==> config.mk <==
export PLATFORM = ihp-sg13g2
export DESIGN_NAME = i2s_audio_capture
export DESIGN_NICKNAME = d
export VERILOG_FILES = /design/src/rtl/i2s_audio_capture_pkg.sv /design/src/rtl/i2s_audio_capture_fifo.sv /design/src/rtl/i2s_audio_capture.sv
export SDC_FILE = /design/constraint.sdc
export NUM_CORES = 1
export LEC_CHECK = 0
export BUFFER_PORTS_ARGS = -buffer_cell sg13g2_buf_4
export CORE_MARGIN = 30
export CORE_UTILIZATION = 38
export CTS_CLUSTER_DIAMETER = 150
export DETAILED_ROUTE_END_ITERATION = 6
export SYNTH_ARGS = -nofsm -noshare
export SYNTH_HDL_FRONTEND = slang
export SYNTH_SLANG_ARGS = --single-unit
==> constraint.sdc <==
create_clock -name i_pixelClock -period 7.7 [get_ports i_pixelClock]
set_input_delay 0 -clock i_pixelClock [delete_from_list [all_inputs] [get_ports i_pixelClock]]
set_output_delay 0 -clock i_pixelClock [all_outputs]
set_load 0.03 [all_outputs]
==> src/rtl/i2s_audio_capture_pkg.sv <==
// Shared audio definitions: sample/word widths, CTS range and the {right, left} packing.
package i2s_audio_capture_pkg;

   localparam int SAMPLE_WIDTH    = 16;
   localparam int FIFO_WORD_WIDTH = 2 * SAMPLE_WIDTH;
   localparam int BIT_CNT_WIDTH   = $clog2(SAMPLE_WIDTH + 1);
   localparam int CTS_WIDTH       = 20;
   localparam logic [CTS_WIDTH-1:0] CTS_MAX = '1;

   typedef struct packed {
      logic [SAMPLE_WIDTH-1:0] right;
      logic [SAMPLE_WIDTH-1:0] left;
   } sample_word_t;

   function automatic logic [CTS_WIDTH-1:0] cts_sat_inc(input logic [CTS_WIDTH-1:0] v);
      return (v == CTS_MAX) ? v : v + CTS_WIDTH'(1);
   endfunction

endpackage

==> src/rtl/i2s_audio_capture_fifo.sv <==
// Synchronous sample FIFO, 1-cycle registered read; a push into a full FIFO without a
// simultaneous pop is dropped and flagged in a sticky overflow bit.
module audio_sample_fifo
   import i2s_audio_capture_pkg::*;
#(
   parameter int DEPTH = 8,
   parameter int WIDTH = FIFO_WORD_WIDTH
)
(
   input  logic             i_clk,
   input  logic             i_rst,
   input  logic             i_push,
   input  logic [WIDTH-1:0] i_push_data,
   input  logic             i_pop,
   output logic             o_empty,
   output logic             o_full,
   output logic [WIDTH-1:0] o_pop_data,
   output logic             o_overflow
);

   localparam int AW    = $clog2(DEPTH);
   localparam int CNT_W = AW + 1;

   logic [WIDTH-1:0] r_mem [DEPTH];
   logic [AW-1:0]    r_wr_ptr;
   logic [AW-1:0]    r_rd_ptr;
   logic [CNT_W-1:0] r_count;
   logic [WIDTH-1:0] r_pop_data;
   logic             r_overflow;

   logic w_full;
   logic w_pop;
   logic w_accept;
   logic w_drop;

   assign w_full   = (r_count == CNT_W'(DEPTH));
   assign w_pop    = i_pop && (r_count != '0);
   // A full FIFO still takes a push when the same cycle frees a slot.
   assign w_accept = i_push && (!w_full || w_pop);
   assign w_drop   = i_push && w_full && !w_pop;

   always_ff @(posedge i_clk) begin
      if (w_accept) begin
         r_mem[r_wr_ptr] <= i_push_data;
      end
   end

   always_ff @(posedge i_clk or posedge i_rst) begin
      if (i_rst) begin
         r_wr_ptr   <= '0;
         r_rd_ptr   <= '0;
         r_count    <= '0;
         r_pop_data <= '0;
         r_overflow <= 1'b0;
      end else begin
         if (w_accept) begin
            r_wr_ptr <= r_wr_ptr + AW'(1);
         end
         if (w_pop) begin
            r_rd_ptr   <= r_rd_ptr + AW'(1);
            r_pop_data <= r_mem[r_rd_ptr];
         end
         case ({w_accept, w_pop})
            2'b10:   r_count <= r_count + CNT_W'(1);
            2'b01:   r_count <= r_count - CNT_W'(1);
            default: r_count <= r_count;
         endcase
         if (w_drop) begin
            r_overflow <= 1'b1;
         end
      end
   end

   assign o_empty    = (r_count == '0);
   assign o_full     = w_full;
   assign o_pop_data = r_pop_data;
   assign o_overflow = r_overflow;

endmodule

==> src/rtl/i2s_audio_capture.sv <==
// I2S oversampling deserializer feeding a stereo sample FIFO, plus a CTS meter.
// Samples enter the FIFO 1 cycle after the right-word BCLK edge is detected; full FIFO drops.
module i2s_audio_capture
   import i2s_audio_capture_pkg::*;
#(
   parameter int DEPTH       = 8,
   parameter int SYNC_STAGES = 2
)
(
   input  logic                       i_pixelClock,
   input  logic                       i_reset,
   input  logic                       i_i2sBclk,
   input  logic                       i_i2sLrclk,
   input  logic                       i_i2sData,
   input  logic [7:0]                 i_samplesPerRegenPacket,
   input  logic                       i_sampleFifoReadEnable,
   output logic                       o_sampleFifoEmpty,
   output logic [FIFO_WORD_WIDTH-1:0] o_sampleFifoReadData,
   output logic [CTS_WIDTH-1:0]       o_cts,
   output logic                       o_ctsValid,
   output logic                       o_overflow
);

   localparam logic [BIT_CNT_WIDTH-1:0] SAMPLE_BITS = BIT_CNT_WIDTH'(SAMPLE_WIDTH);

   logic [SYNC_STAGES-1:0]   r_bclk_sync;
   logic [SYNC_STAGES-1:0]   r_lrclk_sync;
   logic [SYNC_STAGES-1:0]   r_data_sync;
   logic                     r_bclk_prev;
   logic [SAMPLE_WIDTH-1:0]  r_shift;
   logic [BIT_CNT_WIDTH-1:0] r_bit_count;
   logic                     r_lr_prev;
   logic                     r_aligned;
   logic [SAMPLE_WIDTH-1:0]  r_left_hold;
   logic                     r_left_valid;
   logic                     r_push;
   sample_word_t             r_push_data;
   logic [CTS_WIDTH-1:0]     r_cycle_count;
   logic [7:0]               r_win_count;
   logic [CTS_WIDTH-1:0]     r_cts;
   logic                     r_cts_valid;

   logic                     w_bclk;
   logic                     w_lrclk;
   logic                     w_data;
   logic                     w_bit_edge;
   logic                     w_lr_change;
   logic                     w_room;
   logic [SAMPLE_WIDTH-1:0]  w_shift_next;
   logic [BIT_CNT_WIDTH-1:0] w_count_next;
   logic [SAMPLE_WIDTH-1:0]  w_word;
   logic [7:0]               w_win_next;
   logic                     w_fifo_full;

   always_ff @(posedge i_pixelClock or posedge i_reset) begin
      if (i_reset) begin
         r_bclk_sync  <= '0;
         r_lrclk_sync <= '0;
         r_data_sync  <= '0;
      end else begin
         r_bclk_sync[0]  <= i_i2sBclk;
         r_lrclk_sync[0] <= i_i2sLrclk;
         r_data_sync[0]  <= i_i2sData;
         for (int i = 1; i < SYNC_STAGES; i++) begin
            r_bclk_sync[i]  <= r_bclk_sync[i-1];
            r_lrclk_sync[i] <= r_lrclk_sync[i-1];
            r_data_sync[i]  <= r_data_sync[i-1];
         end
      end
   end

   assign w_bclk       = r_bclk_sync[SYNC_STAGES-1];
   assign w_lrclk      = r_lrclk_sync[SYNC_STAGES-1];
   assign w_data       = r_data_sync[SYNC_STAGES-1];
   assign w_bit_edge   = w_bclk && !r_bclk_prev;
   assign w_lr_change  = (w_lrclk != r_lr_prev);
   assign w_room       = (r_bit_count < SAMPLE_BITS);
   assign w_shift_next = w_room ? {r_shift[SAMPLE_WIDTH-2:0], w_data} : r_shift;
   assign w_count_next = w_room ? r_bit_count + BIT_CNT_WIDTH'(1) : r_bit_count;
   // The LSB of the finishing word arrives on the same edge as the LRCLK change,
   // so the completed word already includes this edge's bit; short words left-justify.
   assign w_word       = w_shift_next << (SAMPLE_BITS - w_count_next);

   always_ff @(posedge i_pixelClock or posedge i_reset) begin
      if (i_reset) begin
         r_bclk_prev  <= 1'b0;
         r_shift      <= '0;
         r_bit_count  <= '0;
         r_lr_prev    <= 1'b0;
         r_aligned    <= 1'b0;
         r_left_hold  <= '0;
         r_left_valid <= 1'b0;
         r_push       <= 1'b0;
         r_push_data  <= '0;
      end else begin
         r_bclk_prev <= w_bclk;
         r_push      <= 1'b0;
         if (w_bit_edge) begin
            r_shift     <= w_shift_next;
            r_bit_count <= w_count_next;
            if (w_lr_change) begin
               r_shift     <= '0;
               r_bit_count <= '0;
               r_lr_prev   <= w_lrclk;
               r_aligned   <= 1'b1;
               if (r_aligned) begin
                  if (!r_lr_prev) begin
                     r_left_hold  <= w_word;
                     r_left_valid <= 1'b1;
                  end else if (r_left_valid) begin
                     r_push       <= 1'b1;
                     r_push_data  <= '{right: w_word, left: r_left_hold};
                     r_left_valid <= 1'b0;
                  end
               end
            end
         end
      end
   end

   assign w_win_next = r_win_count + 8'd1;

   // Dropped pushes still count toward the window: the source rate is what CTS measures.
   always_ff @(posedge i_pixelClock or posedge i_reset) begin
      if (i_reset) begin
         r_cycle_count <= '0;
         r_win_count   <= '0;
         r_cts         <= '0;
         r_cts_valid   <= 1'b0;
      end else if (i_samplesPerRegenPacket == 8'd0) begin
         r_cycle_count <= '0;
         r_win_count   <= '0;
      end else if (r_push && (w_win_next == i_samplesPerRegenPacket)) begin
         r_cts         <= cts_sat_inc(r_cycle_count);
         r_cts_valid   <= 1'b1;
         r_cycle_count <= '0;
         r_win_count   <= '0;
      end else begin
         r_cycle_count <= cts_sat_inc(r_cycle_count);
         if (r_push) begin
            r_win_count <= w_win_next;
         end
      end
   end

   audio_sample_fifo #(
      .DEPTH (DEPTH),
      .WIDTH (FIFO_WORD_WIDTH)
   ) u_fifo (
      .i_clk       (i_pixelClock),
      .i_rst       (i_reset),
      .i_push      (r_push),
      .i_push_data (r_push_data),
      .i_pop       (i_sampleFifoReadEnable),
      .o_empty     (o_sampleFifoEmpty),
      .o_full      (w_fifo_full),
      .o_pop_data  (o_sampleFifoReadData),
      .o_overflow  (o_overflow)
   );

   assign o_cts      = r_cts;
   assign o_ctsValid = r_cts_valid;

endmodule

==> ihp-sg13g2_excerpts/config.mk <==
# Some lines of ihp-sg13g2/config.mk
# A value set with ?= is a default, which the design's own settings replace.
export DONT_USE_CELLS += \
sg13g2_lgcp_1 \
sg13g2_sighold \
sg13g2_slgcp_1 \
sg13g2_dfrbp_2
export IO_PLACER_V ?= Metal2
export IO_PLACER_H ?= Metal3
export MIN_ROUTING_LAYER    ?= Metal2
export MAX_ROUTING_LAYER    ?= Metal5
==> ihp-sg13g2_excerpts/tech.lef <==
# Some lines of ihp-sg13g2/lef/sg13g2_tech.lef
LAYER Metal1
  TYPE ROUTING ;
  DIRECTION HORIZONTAL ;
  PITCH 0.42 ;
  WIDTH 0.16 ;
END Metal1
LAYER Metal2
  TYPE ROUTING ;
  DIRECTION VERTICAL ;
  PITCH 0.48 ;
  WIDTH 0.20 ;
END Metal2
LAYER Metal3
  TYPE ROUTING ;
  DIRECTION HORIZONTAL ;
  PITCH 0.42 ;
  WIDTH 0.20 ;
END Metal3
LAYER Metal4
  TYPE ROUTING ;
  DIRECTION VERTICAL ;
  PITCH 0.48 ;
  WIDTH 0.20 ;
END Metal4
LAYER Metal5
  TYPE ROUTING ;
  DIRECTION HORIZONTAL ;
  PITCH 0.42 ;
  WIDTH 0.20 ;
END Metal5
# Some lines of ihp-sg13g2/lef/sg13g2_stdcell.lef
SITE CoreSite
  CLASS CORE ;
  SIZE 0.48 BY 3.78 ;
END CoreSite
==> ihp-sg13g2_excerpts/setRC.tcl <==
# Some lines of ihp-sg13g2/setRC.tcl
# kohm/um and pF/um, for estimates until the routed wires are extracted.
set_layer_rc -layer Metal2 -resistance 2.53519E-03 -capacitance 1.69121E-04
set_layer_rc -layer Metal3 -resistance 1.54329E-03 -capacitance 1.82832E-04
set_layer_rc -layer Metal4 -resistance 6.31424E-04 -capacitance 1.66454E-04
set_layer_rc -layer Metal5 -resistance 6.84051E-04 -capacitance 8.57431E-05
set_wire_rc -signal -resistance 2.07259E-03 -capacitance 1.73072E-04
set_wire_rc -clock -resistance 2.48603E-03 -capacitance 1.44812E-04
==> ihp-sg13g2_excerpts/cells.lib <==
/* Excerpt of the cell library that the flow read, with its values unchanged. Cells: for some kinds
   of gate, the type with the most total area after synthesis. Some cells of the worst setup path
   after layout are included. Delay tables are given for some arcs of that path, cut to the rows and
   columns near its slews and loads. Of an arc's conditions, only those that set its delay on the
   path are kept. Everything else is left out. */
/* ihp-sg13g2/lib/sg13g2_stdcell_typ_1p20V_25C.lib */
library (sg13g2_stdcell_typ_1p20V_25C) {
  delay_model : table_lookup;
  capacitive_load_unit (1,pf);
  leakage_power_unit : "1pW";
  time_unit : "1ns";
  voltage_unit : "1V";
  input_threshold_pct_fall : 50;
  input_threshold_pct_rise : 50;
  nom_temperature : 25;
  nom_voltage : 1.2;
  output_threshold_pct_fall : 50;
  output_threshold_pct_rise : 50;
  slew_lower_threshold_pct_fall : 20;
  slew_lower_threshold_pct_rise : 20;
  slew_upper_threshold_pct_fall : 80;
  slew_upper_threshold_pct_rise : 80;
  operating_conditions (sg13g2_stdcell_typ_1p20V_25C) {
    process : 1;
    temperature : 25;
    voltage : 1.2;
  }
  lu_table_template (TIMING_DELAY_7x7ds1) {
    variable_1 : input_net_transition;
    variable_2 : total_output_net_capacitance;
  }
  cell (sg13g2_dfrbpq_1) {
    area : 48.9888;
    cell_leakage_power : 510.516;
    pin (Q) {
      direction : "output";
      function : "IQ";
      timing () {
        related_pin : "CLK";
        timing_sense : non_unate;
        timing_type : rising_edge;
        cell_rise (TIMING_DELAY_7x7ds1) {
          index_1 ("0.0186, 0.0966");
          index_2 ("0.0234, 0.039");
          values ( \
            "0.221556, 0.264872", \
            "0.259702, 0.303134" \
          );
        }
      }
    }
    pin (CLK) {
      direction : "input";
      capacitance : 0.00276968;
    }
    pin (D) {
      direction : "input";
      capacitance : 0.00141962;
    }
    pin (RESET_B) {
      direction : "input";
      capacitance : 0.00508666;
    }
    ff (IQ,IQN) {
      clear : "RESET_B'";
      clocked_on : "CLK";
      next_state : "D";
    }
  }
  cell (sg13g2_mux2_1) {
    area : 18.144;
    cell_leakage_power : 246.339;
    pin (X) {
      direction : "output";
      function : "(!S*A0)+(S*A1)";
      timing () {
        related_pin : "S";
        timing_sense : negative_unate;
        timing_type : combinational;
        when : "(A0 * !A1)";
        cell_fall (TIMING_DELAY_7x7ds1) {
          index_1 ("0.174, 0.3294");
          index_2 ("0.001, 0.0234, 0.039");
          values ( \
            "0.193266, 0.259153, 0.295551", \
            "0.223782, 0.289763, 0.326061" \
          );
        }
      }
    }
    pin (A0) {
      direction : "input";
      capacitance : 0.00278055;
    }
    pin (A1) {
      direction : "input";
      capacitance : 0.00288461;
    }
    pin (S) {
      direction : "input";
      capacitance : 0.00505031;
    }
  }
  cell (sg13g2_nand2_1) {
    area : 7.2576;
    cell_leakage_power : 81.2456;
    pin (Y) {
      direction : "output";
      function : "!(A*B)";
    }
    pin (A) {
      direction : "input";
      capacitance : 0.00288593;
    }
    pin (B) {
      direction : "input";
      capacitance : 0.00297812;
    }
  }
  cell (sg13g2_nand2b_1) {
    area : 9.072;
    pin (Y) {
      direction : "output";
      function : "!(!A_N*B)";
      timing () {
        related_pin : "A_N";
        timing_sense : positive_unate;
        timing_type : combinational;
        cell_rise (TIMING_DELAY_7x7ds1) {
          index_1 ("0.0186, 0.0966, 0.174");
          index_2 ("0.001, 0.0234");
          values ( \
            "0.0520899, 0.117563", \
            "0.0854411, 0.151485", \
            "0.106475, 0.173123" \
          );
        }
      }
    }
    pin (A_N) {
      direction : "input";
      capacitance : 0.00224218;
    }
    pin (B) {
      direction : "input";
      capacitance : 0.00302537;
    }
  }
  cell (sg13g2_nor4_1) {
    area : 10.8864;
    pin (Y) {
      direction : "output";
      function : "!(A+B+C+D)";
      timing () {
        related_pin : "D";
        timing_sense : negative_unate;
        timing_type : combinational;
        cell_fall (TIMING_DELAY_7x7ds1) {
          index_1 ("0.0186, 0.0966");
          index_2 ("0.001, 0.0234");
          values ( \
            "0.0254532, 0.076734", \
            "0.0511428, 0.123533" \
          );
        }
      }
    }
    pin (A) {
      direction : "input";
      capacitance : 0.00298675;
    }
    pin (B) {
      direction : "input";
      capacitance : 0.003003;
    }
    pin (C) {
      direction : "input";
      capacitance : 0.00297233;
    }
    pin (D) {
      direction : "input";
      capacitance : 0.00283259;
    }
  }
}
# --- The excerpt's cells in the synthesized netlist ---
synth_cells_by_type:
  columns: ["cell_type", "n", "total_area_um2"]
  rows:
  - ["dfrbpq_1", 428, 20967.2]
  - ["mux2_1", 316, 5733.5]
  - ["nand2_1", 104, 754.8]
  - ["nand2b_1", 18, 163.3]
  - ["nor4_1", 15, 163.3]
  - ["types not in the excerpt (32)", 745, 9357.7]
  - ["all cells", 1626, 37139.8]

# --- Worst setup path after layout, arc by arc ---
# Extracted parasitics: loads include the wires, and delays are computed at the effective capacitance, not at the whole load.
layout_launch:
  path_kind: "register to register"
  launch_clock_arrival_ns: 0.2827
layout_path_arcs:
  columns: ["cell_type", "pins", "edges", "wire_delay_in_ns", "in_slew_ns", "load_pF", "arc_delay_ns"]
  rows:
  - ["dfrbpq_1", "CLK -> Q", "rise -> rise", 0.0000, 0.0241, 0.0315, 0.2466]
  - ["nand2b_1", "A_N -> Y", "rise -> rise", 0.0003, 0.1332, 0.0088, 0.1185]
  - ["nor4_1", "D -> Y", "rise -> fall", 0.0001, 0.0586, 0.0041, 0.0472]
  - ["nand2b_1", "A_N -> Y", "fall -> fall", 0.0000, 0.0599, 0.0337, 0.2180]
  - ["nand2b_1", "A_N -> Y", "fall -> fall", 0.0007, 0.2017, 0.0186, 0.1956]
  - ["nor3_1", "C -> Y", "fall -> rise", 0.0004, 0.1231, 0.0352, 0.3993]
  - ["buf_1", "A -> X", "rise -> rise", 0.0007, 0.4608, 0.0535, 0.3049]
  - ["buf_1", "A -> X", "rise -> rise", 0.0016, 0.2236, 0.0514, 0.2581]
  - ["buf_1", "A -> X", "rise -> rise", 0.0015, 0.2143, 0.0635, 0.2901]
  - ["mux2_1", "S -> X", "rise -> fall", 0.0016, 0.2628, 0.0031, 0.2169]
layout_path_end:
  arrival_ns: 2.5848
  required_ns: 7.8645
  slack_ns: 5.2796

==> impl_metrics.env <==
export IMPL_cpMaxStageDelayCell="nor3_1"
export IMPL_cts_num_sinks=428
export IMPL_tns_ns=0
export IMPL_drv_slew=0
export IMPL_min_period_ns=2.42
export IMPL_nFillCells=5449
export IMPL_finalWeightedCongestion=0.481
export IMPL_final_nets=2010
export IMPL_final_hold_viol_count=0
export IMPL_cp_cell_sequence="nand2b_1, nor4_1, nand2b_1, nand2b_1, nor3_1, buf_1, buf_1, buf_1, mux2_1"
export IMPL_grt_max_degree=9
export IMPL_hold_class="in2async"
export IMPL_placed_cells=1927
export IMPL_grt_overflow_total=0
export IMPL_grtUsageTotal=0.0558
export IMPL_syn_cell_area_um2=37100
export IMPL_status="finished clean"
export IMPL_synthFlopType="dfrbpq_1"
export IMPL_fp_dieW_um=373
export IMPL_clk_path_buf_depth=3
export IMPL_io_pins=69
export IMPL_ff_latch_area_um2=21000
export IMPL_cp_depth=9
export IMPL_instances_no_fill=1998
export IMPL_synth_top_area_share=0.565
export IMPL_port_buffers=68
export IMPL_viasPerCell=6.16
export IMPL_p_leak_nw=3700
export IMPL_criticalPathCategory="reg2reg"
export IMPL_drv_cap=0
export IMPL_fin_crit_sh=0.314
export IMPL_cts_made_buffers=63
export IMPL_critPathTopFamily="simple AND/OR/NAND/NOR gates"
export IMPL_clk_latency_ns=0.29
export IMPL_start_util=0.384
export IMPL_initialDrtViolationCount=490
export IMPL_multi_input_area_um2=13800
export IMPL_antenna_found_initial=0
export IMPL_die_height_um=373
export IMPL_drive_gt1_frac=0.0816
export IMPL_rows=82
export IMPL_endpoint_kind="register"
export IMPL_synth_area_leaders="dfrbpq_1 56%, mux2_1 15%, mux4_1 6.8%"
export IMPL_vdd_drop_max_uv=3200
export IMPL_cp_max_fo=8
export IMPL_path_buf_inv=3
export IMPL_syn2layout_area_growth_pct=13.4
export IMPL_worst_endpoint_arrival_ns=2.58
export IMPL_wl_mm=59.6
export IMPL_vias=12300
export IMPL_yosysUniqueCellTypes=37
export IMPL_setup_viol=0
export IMPL_ys_seq_area_frac=0.565
export IMPL_tap_cells=0
export IMPL_required_ns=7.86
export IMPL_drv_fanout=0
export IMPL_cp_start_kind="register"
export IMPL_drtPass1Iterations=4
export IMPL_clock_skew_ns=0.00851
export IMPL_slowest_delay_ns=0.40
export IMPL_synth_cells=1626
export IMPL_antennaDiodeCount=0
export IMPL_clkTransAtPathRegs_ns=0.03
export IMPL_cts_resized=0
export IMPL_grt_setup_unrepaired="false"
export IMPL_cts_root_buf="buf_16"
export IMPL_place_hpwl_mm=45.4
export IMPL_yosys_warnings=1
export IMPL_max_slew_margin_rel=0.666
export IMPL_cts_tree="done"
export IMPL_fp_dieArea_um2=139000
export IMPL_core_area_um2=96700
export IMPL_grt_pass1_vias=13300
export IMPL_yosys_area_top_type="dfrbpq_1"
export IMPL_ys_ff_latch=428
export IMPL_fmax_mhz=413
export IMPL_synth_most_common_cell="dfrbpq_1"
export IMPL_tightest_slew_ns=0.839
export IMPL_powerDensity_nw_per_um2=155
export IMPL_wl_per_cell_um=29.8
export IMPL_synth_area_per_cell_um2=22.8
export IMPL_drtAntennaViolNets=0
export IMPL_r2r_cells=9
export IMPL_h_tree_depth=3
export IMPL_grt_pass1_wl_mm=93.5
export IMPL_yosys_top_cells_count="428 x dfrbpq_1, 316 x mux2_1, 104 x nand2_1, 100 x buf_1, 76 x o21ai_1"
export IMPL_drcViolationCount=0
## worst reg2reg max path: stages, from the launching register on
cell	delay, ns
dfrbpq_1	0.25
nand2b_1	0.12
nor4_1	0.05
nand2b_1	0.22
nand2b_1	0.20
nor3_1	0.40
buf_1	0.31
buf_1	0.26
buf_1	0.29
mux2_1	0.22
## cells in the final DEF, fill, tap and decap left out, drive strengths merged, types with 18 or more instances in the layout
cell    Yosys  routed
mux4       66      66
nor2       49      49
buf       200     311
dfrbpq    428     428
nor2b      73      73
a22oi      26      26
inv        33      35
nand2     114     114
tiehi       1     256
a21oi      64      64
nand2b     18      18
mux2      316     316
xnor2      21      21
o21ai      76      76
nor3       20      20
nand3      23      23
## cell families after synthesis
kind of cell,after synthesis,synth area share
xor gates and xnor gates,31,0.0121
and+or+nand+nor,359,0.0862
buffers and inverters,233,0.0634
AOI/OAI and AO/OA,192,0.0515
other,1,0.000195
muxes,382,0.222
DFF,428,0.565
## final cells by class
type / instances / share of cell area
Clock buffer: 65 / 0.0700
Clock inverter: 2 / 0.000345
Inverter: 33 / 0.00435
Multi-Input combinational cell: 964 / 0.328
Sequential cell: 428 / 0.498
Tie cell: 256 / 0.0441
Timing Repair Buffer: 250 / 0.0556
## timing repair
item	CTS	global route
setup buffers	0	0
hold buffers	4	0
endpoints found under the hold margin	9	0
## path summary, 6_finish.rpt
kind                                        start                   to  slack [ns]
worst max register to register  u_fifo.r_count[2]  u_fifo.r_mem[4][19]        5.28
max in group asynchronous                 i_reset          r_shift[13]        6.24
worst min-delay path                      i_reset               r_push        0.09
worst max-delay path            u_fifo.r_count[2]  u_fifo.r_mem[4][19]        5.28
worst min register to register     r_data_sync[0]       r_data_sync[1]        0.19
min in group i_pixelClock          r_data_sync[0]       r_data_sync[1]        0.19
## sequential cells by signal (all words and copies together), names as in the netlist, 2 cells and up
signal,cells
r_left_hold,16
r_data_sync,2
r_bit_count,5
u_fifo.r_mem,256
r_cycle_count,20
u_fifo.o_pop_data,32
o_cts,20
u_fifo.r_wr_ptr,3
r_bclk_sync,2
r_win_count,8
r_push_data,32
r_shift,16
r_lrclk_sync,2
u_fifo.r_count,4
u_fifo.r_rd_ptr,3
## metal layers
metal | wire, um | share of wire | GRT usage | vias up
Metal3 | 26700 | 0.45 | 0.0905 | 195
Metal1 | - | - | - | 6598
Metal4 | 1100 | 0.018 | 0.000545 | 0
Metal5 | 0 | 0 | 0 | -
Metal2 | 31800 | 0.53 | 0.137 | 5522
## metrics by stage
| stage | total power [W] | util | setup WS, ns | instance area, um2 | hold WS, ns |
|---|---|---|---|---|---|
| 2_1_floorplan | 0.00448 | - | 4.57 | 39000 | 0.0322 |
| 3_3_place_gp | 0.00466 | 0.404 | 5.39 | 39100 | 0.0941 |
| 3_5_place_dp | 0.00468 | 0.404 | 5.28 | 39100 | 0.0936 |
| 4_1_cts | 0.00655 | 0.436 | 5.27 | 42100 | 0.0460 |
| 5_1_grt | 0.00673 | 0.436 | 5.06 | 42100 | 0.0694 |
| 6_report | 0.00651 | 0.436 | 5.28 | 42100 | 0.0935 |
## power breakdown
part           total, W  switching, W  internal (W)
combinational   0.00115      0.000503      0.000645
clock           0.00187      0.000636       0.00123
sequential      0.00350      0.000125       0.00337
Power figures use the tool's default switching activity.
